### src/rtl/decode_hazard_ctrl.sv
// Decode stage owning the ID/EX register and flag register, with load-use/branch hazard
// detection, branch resolution and halt FSM. Define DECODE_PERF_CNT_EN for perf counters.
module decode_hazard_ctrl #(
  parameter int unsigned DATA_W = 16,
  parameter int unsigned REG_AW = 4
) (
  input  logic              clk,
  input  logic              rst,
  input  logic              fd_valid,
  input  logic [15:0]       fd_instr,
  input  logic [DATA_W-1:0] fd_pc2,
  output logic [REG_AW-1:0] rf_rs1,
  output logic [REG_AW-1:0] rf_rs2,
  input  logic [DATA_W-1:0] rf_rd1,
  input  logic [DATA_W-1:0] rf_rd2,
  input  logic              ex_flag_we,
  input  logic [2:0]        ex_flags,
  output logic              stall,
  output logic              flush,
  output logic [DATA_W-1:0] branch_target,
  output logic              halt,
  output logic              dx_valid,
  output logic [DATA_W-1:0] dx_rd1,
  output logic [DATA_W-1:0] dx_rd2,
  output logic [DATA_W-1:0] dx_imm,
  output logic [REG_AW-1:0] dx_rs1,
  output logic [REG_AW-1:0] dx_rs2,
  output logic [REG_AW-1:0] dx_rd,
  output logic [11:0]       dx_ctrl
`ifdef DECODE_PERF_CNT_EN
  ,
  output logic [31:0]       perf_stall_cnt,
  output logic [31:0]       perf_taken_cnt
`endif
);

  localparam logic [3:0] OpLw  = 4'h8;
  localparam logic [3:0] OpSw  = 4'h9;
  localparam logic [3:0] OpLlb = 4'hA;
  localparam logic [3:0] OpLhb = 4'hB;
  localparam logic [3:0] OpB   = 4'hC;
  localparam logic [3:0] OpBr  = 4'hD;
  localparam logic [3:0] OpPcs = 4'hE;
  localparam logic [3:0] OpHlt = 4'hF;

  typedef enum logic [0:0] {StRun, StHalted} state_e;

  state_e state_q, state_d;

  logic [3:0]        op;
  logic [2:0]        cc;
  logic [REG_AW-1:0] rs1, rs2, rd;
  logic              is_b, is_br, is_pcs;
  logic              use_rs1, use_rs2;
  logic [3:0]        aluop;
  logic              alusrc, memtoreg, pcs, regwrite, memwrite, memread, flag_en, hlt;
  logic [11:0]       ctrl;
  logic [DATA_W-1:0] imm, b_tgt;
  logic [2:0]        flags_q;
  logic              cond;
  logic              run, hz_load, hz_flag, hz_br, hazard, issue;

  logic              dx_valid_q;
  logic [DATA_W-1:0] dx_rd1_q, dx_rd2_q, dx_imm_q;
  logic [REG_AW-1:0] dx_rs1_q, dx_rs2_q, dx_rd_q;
  logic [11:0]       dx_ctrl_q;
  logic              xm_wr_q;
  logic [REG_AW-1:0] xm_rd_q;

  assign op     = fd_instr[15:12];
  assign cc     = fd_instr[11:9];
  assign is_b   = (op == OpB);
  assign is_br  = (op == OpBr);
  assign is_pcs = (op == OpPcs);
  assign rd     = REG_AW'(fd_instr[11:8]);
  assign rs1    = (op == OpLlb || op == OpLhb) ? REG_AW'(fd_instr[11:8]) : REG_AW'(fd_instr[7:4]);
  assign rs2    = (op == OpLw || op == OpSw) ? REG_AW'(fd_instr[11:8]) : REG_AW'(fd_instr[3:0]);
  assign rf_rs1 = rs1;
  assign rf_rs2 = rs2;
  assign b_tgt  = fd_pc2 + (DATA_W'($signed(fd_instr[8:0])) << 1);

  // Control/immediate decode; use_rs* mark sources the instruction actually reads.
  always_comb begin
    aluop    = op;
    alusrc   = 1'b0;
    memtoreg = 1'b0;
    pcs      = 1'b0;
    regwrite = 1'b0;
    memwrite = 1'b0;
    memread  = 1'b0;
    flag_en  = 1'b0;
    hlt      = 1'b0;
    use_rs1  = 1'b0;
    use_rs2  = 1'b0;
    imm      = '0;
    case (op)
      4'h0, 4'h1, 4'h2: begin
        regwrite = 1'b1;
        flag_en  = 1'b1;
        use_rs1  = 1'b1;
        use_rs2  = 1'b1;
      end
      4'h3, 4'h7: begin
        regwrite = 1'b1;
        use_rs1  = 1'b1;
        use_rs2  = 1'b1;
      end
      4'h4, 4'h5, 4'h6: begin
        regwrite = 1'b1;
        alusrc   = 1'b1;
        use_rs1  = 1'b1;
        imm      = DATA_W'(fd_instr[3:0]);
      end
      OpLw: begin
        aluop    = 4'h0;
        alusrc   = 1'b1;
        memtoreg = 1'b1;
        regwrite = 1'b1;
        memread  = 1'b1;
        use_rs1  = 1'b1;
        imm      = DATA_W'($signed(fd_instr[3:0])) << 1;
      end
      OpSw: begin
        aluop    = 4'h0;
        alusrc   = 1'b1;
        memwrite = 1'b1;
        use_rs1  = 1'b1;
        use_rs2  = 1'b1;
        imm      = DATA_W'($signed(fd_instr[3:0])) << 1;
      end
      OpLlb, OpLhb: begin
        alusrc   = 1'b1;
        regwrite = 1'b1;
        use_rs1  = 1'b1;
        imm      = DATA_W'(fd_instr[7:0]);
      end
      OpBr:    use_rs1 = 1'b1;
      OpPcs: begin
        pcs      = 1'b1;
        regwrite = 1'b1;
      end
      OpHlt:   hlt = 1'b1;
      default: ;
    endcase
  end

  assign ctrl = {aluop, alusrc, memtoreg, pcs, regwrite, memwrite, memread, flag_en, hlt};

  // flags_q = {Z, V, N}
  always_comb begin
    cond = 1'b0;
    case (cc)
      3'b000:  cond = ~flags_q[2];
      3'b001:  cond = flags_q[2];
      3'b010:  cond = ~flags_q[2] & ~flags_q[0];
      3'b011:  cond = flags_q[0];
      3'b100:  cond = flags_q[2] | ~flags_q[0];
      3'b101:  cond = flags_q[0] | flags_q[2];
      3'b110:  cond = flags_q[1];
      default: cond = 1'b1;
    endcase
  end

  assign run     = (state_q == StRun);
  assign hz_load = dx_valid_q & dx_ctrl_q[2] &
                   ((use_rs1 & (dx_rd_q == rs1)) | (use_rs2 & (dx_rd_q == rs2)));
  assign hz_flag = (is_b | is_br) & (cc != 3'b111) & dx_valid_q & dx_ctrl_q[1];
  assign hz_br   = is_br & ((dx_valid_q & dx_ctrl_q[4] & (dx_rd_q == rs1)) |
                            (xm_wr_q & (xm_rd_q == rs1)));
  assign hazard  = fd_valid & run & (hz_load | hz_flag | hz_br);

  assign stall         = ~rst & (~run | hazard);
  assign halt          = ~rst & ~run;
  assign flush         = ~rst & fd_valid & run & ~hazard & (is_b | is_br) & cond;
  assign branch_target = flush ? (is_br ? rf_rd1 : b_tgt) : '0;
  assign issue         = fd_valid & run & ~hazard;

  always_comb begin
    state_d = state_q;
    if (issue && hlt) state_d = StHalted;
  end

  always_ff @(posedge clk or posedge rst) begin
    if (rst) begin
      state_q    <= StRun;
      flags_q    <= 3'b000;
      dx_valid_q <= 1'b0;
      dx_ctrl_q  <= '0;
      dx_rd1_q   <= '0;
      dx_rd2_q   <= '0;
      dx_imm_q   <= '0;
      dx_rs1_q   <= '0;
      dx_rs2_q   <= '0;
      dx_rd_q    <= '0;
      xm_wr_q    <= 1'b0;
      xm_rd_q    <= '0;
    end else begin
      state_q    <= state_d;
      if (ex_flag_we) flags_q <= ex_flags;
      dx_valid_q <= issue;
      dx_ctrl_q  <= issue ? ctrl : '0;
      dx_rd1_q   <= is_pcs ? fd_pc2 : rf_rd1;
      dx_rd2_q   <= rf_rd2;
      dx_imm_q   <= imm;
      dx_rs1_q   <= rs1;
      dx_rs2_q   <= rs2;
      dx_rd_q    <= rd;
      // EX never stalls, so EX/MEM always follows ID/EX one cycle later.
      xm_wr_q    <= dx_valid_q & dx_ctrl_q[4];
      xm_rd_q    <= dx_rd_q;
    end
  end

  assign dx_valid = dx_valid_q;
  assign dx_ctrl  = dx_ctrl_q;
  assign dx_rd1   = dx_rd1_q;
  assign dx_rd2   = dx_rd2_q;
  assign dx_imm   = dx_imm_q;
  assign dx_rs1   = dx_rs1_q;
  assign dx_rs2   = dx_rs2_q;
  assign dx_rd    = dx_rd_q;

`ifdef DECODE_PERF_CNT_EN
  logic [31:0] stall_cnt_q, taken_cnt_q;

  always_ff @(posedge clk or posedge rst) begin
    if (rst) begin
      stall_cnt_q <= '0;
      taken_cnt_q <= '0;
    end else begin
      if (stall && run && stall_cnt_q != '1) stall_cnt_q <= stall_cnt_q + 32'd1;
      if (flush && taken_cnt_q != '1) taken_cnt_q <= taken_cnt_q + 32'd1;
    end
  end

  assign perf_stall_cnt = stall_cnt_q;
  assign perf_taken_cnt = taken_cnt_q;
`endif

endmodule

### config.mk
export PLATFORM = ihp-sg13g2
export DESIGN_NAME = decode_hazard_ctrl
export DESIGN_NICKNAME = d
export VERILOG_FILES = /design/src/rtl/decode_hazard_ctrl.sv
export SDC_FILE = /design/constraint.sdc
export NUM_CORES = 1
export LEC_CHECK = 0
export ABC_AREA = 1
export ABC_CLOCK_PERIOD_IN_PS = 3400
export BUFFER_PORTS_ARGS = -buffer_cell sg13g2_buf_2
export CAP_MARGIN = 20
export CORE_MARGIN = 25
export CORE_UTILIZATION = 53
export DETAILED_ROUTE_END_ITERATION = 10
export PLACE_DENSITY = 0.95
export SLEW_MARGIN = 10
export SYNTH_ARGS = -nofsm -noshare
export SYNTH_HDL_FRONTEND = slang
export SYNTH_SLANG_ARGS = --single-unit
### constraint.sdc
create_clock -name clk -period 3.4 [get_ports clk]
set_input_delay 0.17 -clock clk [delete_from_list [all_inputs] [get_ports clk]]
set_output_delay 0.17 -clock clk [all_outputs]
set_load 0.01 [all_outputs]
======== Word-level counts from Yosys, hierarchy flattened ========
Cells that the tools add are included.
cells by class
  bitwise gates (word level) .............. 35
  add/subtract/negate cells ............... 1
  reductions and logical operators ........ 13
  equality and inequality tests ........... 25
  multiplexer cells ....................... 18
operators with widths
  operator                                                                count
  16-bit two-way mux                                                      3
  16-bit case mux with 3 select lines                                     1
  4-bit equality test (second input constant)                             8
  1-bit bitwise AND                                                       22
  16-bit adder                                                            1
  4-bit by 3-bit equality test with 1-bit output (second input constant)  4
  13-bit OR reduction                                                     1
  4-bit equality test                                                     3
  12-bit two-way mux                                                      1
  4-bit two-way mux                                                       3
  12-bit OR reduction                                                     1
  3-bit equality test (second input constant)                             3
  1-bit two-way mux                                                       9
  4-bit by 2-bit equality test with 1-bit output (second input constant)  2
  1-bit bitwise OR                                                        8
  1-bit case mux with 7 select lines                                      1
  7-bit OR reduction                                                      1
  3-bit by 2-bit equality test with 1-bit output (second input constant)  2
  3-bit OR reduction                                                      2
  6-bit OR reduction                                                      1
  1-bit inverter                                                          5
  4-bit by 1-bit equality test with 1-bit output (second input constant)  1
  4-bit zero test                                                         1
  2-bit OR reduction                                                      2
  other kinds (5)                                                         6
storage, ports and cells
  bits of input ports ..................... 71
  register bits ........................... 82
  output and inout port bits .............. 100

======== Longest topological paths before layout ========
Gate-level depths: netlist of the first run.
  depth after elaboration ................. 15
  depth in mapped cells ................... 19

======== Least setup slack after synthesis of the first run ========
OpenSTA, ideal clock, no wires.
  path type ............................... in2out
  start point ............................. in rst
  end point ............................... out stall
  buffers on the path ..................... 0
  slack ................................... 1657 ps
  required time ........................... 3230 ps
  arrival time ............................ 1573 ps
  stages .................................. 3
  cell sequence ........................... inv_1 -> nand3_1 -> nand2b_1
on the way
  cells in the longest elaborated chain, start to end .. 2
ends and longest elaborated chain
  element             RTL line  source
  start: declaration  8         input logic rst,
  1-bit inverter      172       assign stall = ~rst & (~run | hazard);
  1-bit bitwise AND   172
  end: declaration    18        output logic stall,
No other way between the ends.

======== Worst setup path in the final report of the first run ========
  start point ............................. in fd_instr[15]
  end point ............................... out branch_target[14]
on the way
  cells in the longest elaborated chain, start to end .. 15
  elaborated cells on any way between the ends .. 46
ends and longest elaborated chain
  element                                        RTL line    source
  start: declaration                             10          input logic [15:0] fd_instr,
  4-bit equality test, on equally long branches  76, 96, 77
  1-bit logical OR, on equally long branches     76, 77
  4-bit two-way mux, on equally long branches    76, 77
  4-bit equality test, on equally long branches  166, 168
  1-bit bitwise AND                              166         ((use_rs1 & (dx_rd_q == rs1)) | (use_rs2 & (dx_rd_q == rs2)));
  1-bit bitwise OR                               166
  1-bit bitwise AND                              165         assign hz_load = dx_valid_q & dx_ctrl_q[2] &
  1-bit bitwise OR (2 in a row)                  170         assign hazard = fd_valid & run & (hz_load | hz_flag | hz_br);
  1-bit bitwise AND                              170
  1-bit inverter                                 174         assign flush = ~rst & fd_valid & run & ~hazard & (is_b | is_br) & cond;
  1-bit bitwise AND (3 in a row)                 174
  16-bit two-way mux (*)                         175         assign branch_target = flush ? (is_br ? rf_rd1 : b_tgt) : '0;
  end: declaration                               20          output logic [DATA_W-1:0] branch_target,
Mark *: on every way between the ends. The rest lies on a longest branch, timed or not.

==> results of run 1 <==
## worst paths after layout
path,startpoint,to,slack [ps],cells past startpoint
min reg2reg,dx_rd[0],xm_rd_q[0],270,0
min,rf_rd1[14],dx_rd1[14],20,3
max reg2reg,xm_rd_q[2],dx_ctrl[1],1650,10
min in group asynchronous,rst,dx_ctrl[6],150,2
max in group asynchronous,rst,dx_rd2[1],2200,6
max,fd_instr[15],branch_target[14],580,20
## per-stage QoR
step | cell area (um2) | setup slack (ps) | util [%]
floorplan | 6430 | 1660 | -
global placement | 7990 | 1290 | 69.0
detailed placement | 7990 | 1260 | 69.0
CTS | 8830 | 847 | 76.2
global route | 8840 | 424 | 76.3
finish | 8840 | 583 | 76.3
## synthesized netlist by cell type
library cell | n | area share, %
nand3b_1 | 1 | 0.20
nor2_1 | 33 | 3.7
nor3_2 | 1 | 0.25
inv_2 | 2 | 0.23
nor3_1 | 7 | 0.99
dfrbpq_1 | 74 | 56
nand2b_1 | 6 | 0.85
a221oi_1 | 2 | 0.45
nand2_1 | 64 | 7.2
mux2_1 | 10 | 2.8
nand4_1 | 5 | 0.85
nand3_1 | 9 | 1.3
buf_1 | 15 | 1.7
a22oi_1 | 1 | 0.17
nor2b_2 | 2 | 0.39
xnor2_1 | 20 | 4.5
buf_2 | 1 | 0.14
nor4_1 | 2 | 0.34
nor2b_1 | 6 | 0.85
nand2_2 | 3 | 0.51
inv_4 | 1 | 0.17
a21o_1 | 2 | 0.39
buf_4 | 2 | 0.45
xor2_1 | 10 | 2.3
o21ai_1 | 39 | 5.5
inv_1 | 42 | 3.6
nor2_2 | 2 | 0.34
a21oi_1 | 25 | 3.5
## sequential cells by signal, summed over array words and instances, names as in the netlist
register,cells
state_q,1
dx_valid,1
xm_rd_q,4
dx_rd,4
dx_imm,9
dx_rd1,16
dx_ctrl,11
dx_rd2,16
xm_wr_q,1
flags_q,3
dx_rs2,4
dx_rs1,4
## tightest hold or removal path: stages
cell	delay, ps
buf_2	60
nand2_1	40
o21ai_1	40
## cell type report
type	instances	area, um2
Clock buffer	17	392
Clock inverter	6	32.7
Fill cell	401	2740
Inverter	45	254
Multi-Input combinational cell	250	2410
Sequential cell	74	3630
Timing Repair Buffer	219	2130
## power by group through the flow
stage / logic (mW) / registers (mW) / clock network [mW]
2_1_floorplan: 0.0985 / 1.23 / 0
3_3_place_gp: 0.200 / 1.22 / 0
3_5_place_dp: 0.207 / 1.22 / 0
4_1_cts: 0.227 / 1.21 / 0.594
5_1_grt: 0.259 / 1.21 / 0.643
6_report: 0.239 / 1.21 / 0.611
## what timing repair did
| item | CTS | global route |
|---|---|---|
| hold buffers | 25 | 1 |
| resized for setup | 0 | 0 |
| hold endpoints to repair | 24 | 1 |
## kinds of logic (layout without fill, tap and decap cells)
logic type | count (synthesis) | count (layout) | share of synthesized area (%)
AO/OA/AOI/OAI | 69 | 69 | 10.0
XOR/XNOR | 30 | 30 | 6.77
buffers and inverters | 63 | 287 | 6.23
flip-flops | 74 | 74 | 56.4
multiplexers | 10 | 10 | 2.82
AND/OR/NAND/NOR | 141 | 141 | 17.8
## routing by layer
layer | global-route usage (%) | wire length, um
Metal5 | 0 | 3
Metal4 | 1.05 | 1600
Metal2 | 28.5 | 10600
Metal3 | 14.9 | 8420
==> results.cfg, run 1 <==
[worst_setup_path]
worstPathArrival_ps = 2650
end_kind = output port
crit_family = simple AND/OR/NAND/NOR gates
critPathLaunchType = primary input
cp_common_cell = nand2_1
crit_fanout = 8
critical_path_class = in -> out
path_cells = dlygate4sd3_1 -> buf_2 -> inv_4 -> nor2_2 -> nand2_1 -> buf_1 -> nand2_1 -> o21ai_1 -> xor2_1 -> nor3_1 -> nand4_1 -> o21ai_1 -> nand3_1 -> nand2_1 -> nor3_2 -> nand2_2 -> buf_1 -> a21oi_1 -> nor2b_1 -> buf_2
cp_slowest_cell = dlygate4sd3_1
critPathMaxStageDelay_ps = 360
path_buf_inv = 6
cp_data_required_time_ps = 3230

[drt]
drt_pass1_iterations = 5
ant_nets = 0
drt_iter0_markers = 473
viasPerCell = 6.21
wire_per_inst_um = 33.7
vias = 3794
wirelength_mm = 20.6
drc = 0

[cells_and_area]
antenna_cells = 0
layout-drive-gt1-share_pct = 32.4
synthToLayoutAreaGrowth_pct = 37.5
layout_common_cells = buf_2 (170), dfrbpq_1 (74), nand2_1 (64), inv_1 (48), o21ai_1 (39)
final_nets = 678
layout_commonest_cell = buf_2
final_cell_count_no_fill = 611

[timing]
skew_ps = 5.89
finalCriticalPeriod_ps = 2820
max_slew_margin_pct = 86.3
drv_slew = 0
setup_tns_ps = 0
fmax_ghz = 0.355
finalHoldViolCount = 0
timing.final.crit_share_pct = 82.8
worst_pin_slew_ps = 343
drv_fanout = 1
setup_viol = 0
rsz0062_at_grt = false
fin_hold_ws_ps = 15.7

[placed_design]
io_buffers = 170
dpl.cell_count = 562
gp_congestion = 0.625
dpl.hpwl_mm = 14.6

[clocking]
post_cts.repair.setup_buffers = 0
cts_buffer_depth = 2
insertion_delay_ps = 340
root_buffer = buf_4
cts_max_level = 4
path_clk_slew_ps = 30
cts_tree = done
numCtsBuffers = 17
clock_sinks = 74

[logic_synthesis]
synth-seq-cells = 74
syn_area_um2 = 6430
syn_inst = 387
avgSynthCellArea_um2 = 16.6
synth_cell_types = 28
yosysWarnings = 1
syn_nets = 458
ys_seq_area_share_pct = 56.4

[floorplanning]
boundaryPins = 171
die_area_um2 = 25700
initial_core_util_pct = 55.5
taps = 0
dieHeight_um = 160
core-area_um2 = 11600
rows = 28
die_w_um = 160

[run_status]
status = finished with violations
violations = fanout limit

[pwr]
seq_power_share_pct = 58.8
netSwitchingFraction_pct = 19.2
switchingPower_mw = 0.397
p_comb_share_pct = 11.6
leakage_nw = 262
p_int_mw = 1.67
clkPwrFrac_pct = 29.6
peakVddDrop_uv = 3990
power_density_nw_per_um2 = 233
power_mw = 2.06

[global_routing]
grt_use_total_pct = 10.7
grt_start_max_net_pins = 17
grt_pass1_wl_mm = 29.6
grt-ovfl-total = 0
antenna_found_initial = 0
grt_pass1_vias = 3672

[run]
cap_violations = 0

[hold_path]
hp-class = in -> reg
Power figures use the tool's default switching activity.
==> run 2: changes to the inputs <==
- ABC_AREA: 1 -> 0
- ABC_CLOCK_PERIOD_IN_PS: 3400 -> 2700
- CORE_UTILIZATION: 53 -> 49
- PLACE_DENSITY: 0.95 -> 0.91
- clock period: 3.4 -> 2.7 ns (I/O delays scaled with it)
==> run 2 against run 1 <==
  * The run still ends with fanout limit unresolved
  * Final cell count increased by 0.49%
  * Sequential power grew 26%
  * Sequential share of layout area shrank 2.2 points
  * Register-to-register slack lost 350 ps
  * Clock skew rose by 2.1 ps
  * Final area grew 5.6%
  * Setup slack got worse by 240 ps
  * First-iteration DRC count shrank 51%
==> results.cfg, run 2 <==
[cells_and_area]
layout_common_cells = buf_2 (171), dfrbpq_1 (74), nand2_1 (41), dlygate4sd3_1 (41), o21ai_1 (32)
fin_util_pct = 70.9
synthToLayoutAreaGrowth_pct = 39.8
final_nets = 681
layout-drive-gt1-share_pct = 31.3
layout_commonest_cell = buf_2
antenna_cells = 0

[worst_setup_path]
reg2reg_from = dx_rd[1]
cp.depth = 14
critPathMaxStageDelay_ps = 350
path_cells = dlygate4sd3_1 -> buf_2 -> inv_1 -> o21ai_1 -> xnor2_1 -> and3_1 -> nand4_1 -> nand4_1 -> buf_2 -> nor2_2 -> and4_1 -> buf_1 -> and2_1 -> buf_2
r2r_slack_ps = 1300
path_buf_inv = 6
cp_common_cell = buf_2
r2r_cells = 9
cp_data_required_time_ps = 2570
crit_fanout = 8
worstPathArrival_ps = 2220
r2r-end = state_q
critical_path_class = in -> out
critPathLaunchType = primary input
crit_family = buffers and inverters
end_kind = output port
startpoint = fd_instr[10]
cp_slowest_cell = dlygate4sd3_1
crit_path_end = branch_target[9]

[hold_path]
holdPathStages = 2
hp-class = in -> reg

[floorplanning]
boundaryPins = 171
dieHeight_um = 167
die_w_um = 167
taps = 0
core-area_um2 = 13200
initial_core_util_pct = 50.7
rows = 30
die_area_um2 = 27800

[global_routing]
grt_pass1_vias = 3568
grt_pass1_wl_mm = 27.3
antenna_found_initial = 0
grt-ovfl-total = 0
grt_use_total_pct = 8.92
grt_start_max_net_pins = 17

[logic_synthesis]
ys_seq_area_share_pct = 54.3
synth_cell_types = 30
syn_nets = 440
synthTopCellsByCount = dfrbpq_1 (74), nand2_1 (41), o21ai_1 (32)
syn_area_um2 = 6680
avgSynthCellArea_um2 = 18.1
syn_inst = 369
synth-seq-cells = 74
synth_top_area_share_pct = 54.3
yosysWarnings = 1
synth.top_cells.by_area = dfrbpq_1 (54%), mux2_1 (6.2%), xnor2_1 (4.8%)
yosysMostFrequentCell = dfrbpq_1
synth_top_cell_by_area = dfrbpq_1
synth_ff_type = dfrbpq_1

[clocking]
insertion_delay_ps = 330
cts_tree = done
root_buffer = buf_4
clock_sinks = 74
cts_buffer_depth = 2
numCtsBuffers = 17
ctsResizeCount = 0
cts_max_level = 4
path_clk_slew_ps = 30

[run_status]
violations = fanout limit
status = finished with violations

[placed_design]
dpl.hpwl_mm = 14.9
gp_congestion = 0.577
pre_cts_ws_ps = 183
io_buffers = 170

[pwr]
leakage_nw = 319
power_density_nw_per_um2 = 277
power_mw = 2.59
peakVddDrop_uv = 2980

[timing]
worst_pin_slew_ps = 320
max_slew_margin_pct = 87.2
skew_ps = 8.03
rsz0062_at_grt = false
fin_hold_ws_ps = 20.6
timing.final.crit_share_pct = 87.4
finalCriticalPeriod_ps = 2360
fmax_ghz = 0.424
finalHoldViolCount = 0
drv_slew = 0
setup_viol = 0
setup_tns_ps = 0
fin_ws_ps = 340
drv_fanout = 1

[drt]
vias = 3688
drt_pass1_iterations = 4
ant_nets = 0
viasPerCell = 6.01
drc = 0
drt_iter0_markers = 233
wirelength_mm = 19.4
wire_per_inst_um = 31.6

[run]
cap_violations = 0
[run 2: changes by cell type in the layout (fill, tap and decap cells not counted), sizes merged, moves of 11 or more]
cell and delta:
inv -29, dlygate4sd3 +15, nand2 -26, and2 +26, nor2 -14, a22oi +13, mux2 +14, a21oi -11
[run 2: metal layers]
metal	GRT usage, %	routed length (um)	share of wire, %
Metal5	0	30	0.15
Metal4	0	1250	6.4
Metal3	13.2	8220	42
Metal2	23.7	9910	51
[run 2: kinds of logic (layout without fill, tap and decap cells)]
kind of cell / count (synthesis) / in the layout / share of synthesized area, %
AOI/OAI and AO/OA: 72 / 72 / 10.9
buffers and inverters: 37 / 282 / 4.51
DFF: 74 / 74 / 54.3
muxes: 24 / 24 / 6.55
xor gates and xnor gates: 33 / 33 / 7.17
and+or+nand+nor: 129 / 129 / 16.5
[run 2: final cells by class]
cell class              count  area (um2)
fillers                   580        3840
clock inverters             6        32.7
inverters                  16        87.1
repair buffers            243        2450
clock buffers              17         392
multi-input cells         258        2750
flip-flops and latches     74        3630
[run 2: per-stage QoR]
| stage | instances | cell area [um2] |
|---|---|---|
| floorplan | 369 | 6680 |
| global placement | 545 | 8200 |
| detailed placement | 545 | 8200 |
| CTS | 598 | 9120 |
| global route | 614 | 9340 |
| finish | 614 | 9340 |
[run 2: worst min path at each step]
stage | start | to | slack, ps
after floorplan | rf_rd2[0] | dx_rd2[0] | 170
after global placement | rf_rd2[3] | dx_rd2[3] | 230
after detailed placement | rf_rd2[14] | dx_rd2[14] | 230
after CTS | rf_rd1[5] | dx_rd1[5] | 3
after global routing | fd_pc2[14] | dx_rd1[14] | -1
final | rf_rd1[15] | dx_rd1[15] | 20
[run 2: timing repair]
action                                 in CTS  in global routing
hold buffers                               30                 11
endpoints found under the hold margin      30                 10
setup endpoints to repair                   0                 12
setup buffers                               0                  5
[run 2: power breakdown]
| part | internal (mW) | switching [mW] | total, mW |
|---|---|---|---|
| Combinational | 0.157 | 0.159 | 0.316 |
| Clock | 0.452 | 0.295 | 0.747 |
| Sequential | 1.51 | 0.0133 | 1.52 |
| Total | 2.12 | 0.467 | 2.59 |
==> run 3: changes to the inputs <==
- CORE_MARGIN: 25 -> 20
- GPL_ROUTABILITY_DRIVEN: unset -> 0
- REMOVE_ABC_BUFFERS: unset -> 1
==> run 3 against run 2 <==
  * The flow still finishes with violations (fanout limit)
  * Register-to-register slack got worse by 130 ps
  * Die area fell by 12%
  * Clock skew fell by 4.1 ps
  * Clock-buffer cell count did not move
  * Core utilization rose by 0.52 points
  * Combinational power rose by 2%
  * Final area rose by 0.74%
  * Sequential power barely moved
  * Global-route usage rose by 1.1 points
  * Setup slack got worse by 280 ps
  * Critical endpoint is now branch_target[0]
  * Largest cell class unchanged
==> results.cfg, run 3 (same netlist as run 2, synthesis figures left out) <==
[pwr]
leakage_nw = 319
power_mw = 2.59
power_density_nw_per_um2 = 276
peakVddDrop_uv = 7560

[timing]
fmax_ghz = 0.378
drv_fanout = 1
finalCriticalPeriod_ps = 2640
finalHoldViolCount = 0
drv_slew = 0
timing.final.crit_share_pct = 97.9
setup_tns_ps = 0
fin_ws_ps = 56.8
skew_ps = 3.97
setup_viol = 0
max_slew_margin_pct = 80.3
worst_pin_slew_ps = 494

[worst_setup_path]
cp_data_required_time_ps = 2570
critPathLaunchType = primary input
worstPathArrival_ps = 2510
end_kind = output port
startpoint = fd_instr[15]
critical_path_class = in -> out
reg2reg_from = dx_rd[1]
r2r_slack_ps = 1170
crit_fanout = 8

[placed_design]
pre_cts_ws_ps = 185
io_buffers = 170
dpl.hpwl_mm = 14.0
place_area_um2 = 8220

[clocking]
root_buffer = buf_4
path_clk_slew_ps = 30
numCtsBuffers = 17
cts_max_level = 4
clock_sinks = 74
cts_buffer_depth = 2
insertion_delay_ps = 330
cts_tree = done

[drt]
drt_iter0_markers = 266
vias = 3787
ant_nets = 0
drt_pass1_iterations = 4
viasPerCell = 6.09
wire_per_inst_um = 30.3
drc = 0
wirelength_mm = 18.8

[cells_and_area]
fillers = 563
design_area_um2 = 9400
final_nets = 689
layout_commonest_cell = buf_2
synthToLayoutAreaGrowth_pct = 40.8
antenna_cells = 0
layout_common_cells = buf_2 (172), dfrbpq_1 (74), dlygate4sd3_1 (42), nand2_1 (41), buf_1 (37)
layout-drive-gt1-share_pct = 31.0

[floorplanning]
dieHeight_um = 157
initial_core_util_pct = 50.7
taps = 0
boundaryPins = 171
core-area_um2 = 13200
die_w_um = 157
rows = 30
die_area_um2 = 24600

[global_routing]
grt_start_max_net_pins = 17
antenna_found_initial = 0
grt-ovfl-total = 0
grt_use_total_pct = 10.0
grt_pass1_wl_mm = 26.6
grt_pass1_vias = 3623

[hold_path]
min_from = rf_rd1[7]
hp-class = in -> reg

[run_status]
status = finished with violations
violations = fanout limit

[run]
cap_violations = 0
run 3: power by group:
part	total, mW	internal [mW]	switching, mW
logic	0.321	0.161	0.160
clock network	0.750	0.453	0.297
registers	1.52	1.51	0.0127
total	2.59	2.12	0.470
run 3: area by class of cell:
type	count	area, um2	share of cell area [%]
clock buffers	17	392	4.17
clock inverters	6	32.7	0.347
inverters	16	87.1	0.926
multi-input cells	258	2750	29.3
flip-flops and latches	74	3630	38.5
repair buffers	251	2510	26.7
run 3: final timing paths:
path / to / depth (start not counted)
worst max register to register: state_q / 8
worst min-delay path: dx_rd1[7] / 2
min in group asynchronous: dx_rs2[0] / 2
worst max-delay path: branch_target[0] / 16
worst min register to register: xm_rd_q[0] / 0
max in group asynchronous: dx_rd2[5] / 6
run 3: through the flow:
step	instances	util [%]	hold WS (ps)
3_3_place_gp	548	62.4	226
3_5_place_dp	548	62.4	226
2_1_floorplan	348	-	167
6_report	622	71.4	12.2
4_1_cts	611	70.6	1.29
5_1_grt	622	71.4	0.168
run 3: per-layer routing:
metal,routed length (um),track usage (%)
Metal5,2,0.0147
Metal4,1740,1.14
Metal3,7010,13.4
Metal2,10100,27.4
run 3: timing repair:
item | in CTS | in global routing
hold endpoints to repair | 38 | 2
hold buffers | 40 | 2
setup buffers | 0 | 9
resized for setup | 0 | 0
endpoints found under the setup margin | 0 | 8
run 3: worst max-delay path, stage by stage:
cell	delay (ps)
buf_2	70
buf_1	130
nand3b_1	300
buf_1	140
o21ai_1	110
buf_2	130
xor2_1	120
a21oi_1	60
nand4_1	70
nand4_1	180
nor2_2	190
and4_1	320
buf_1	140
buf_1	160
and2_1	140
buf_2	100
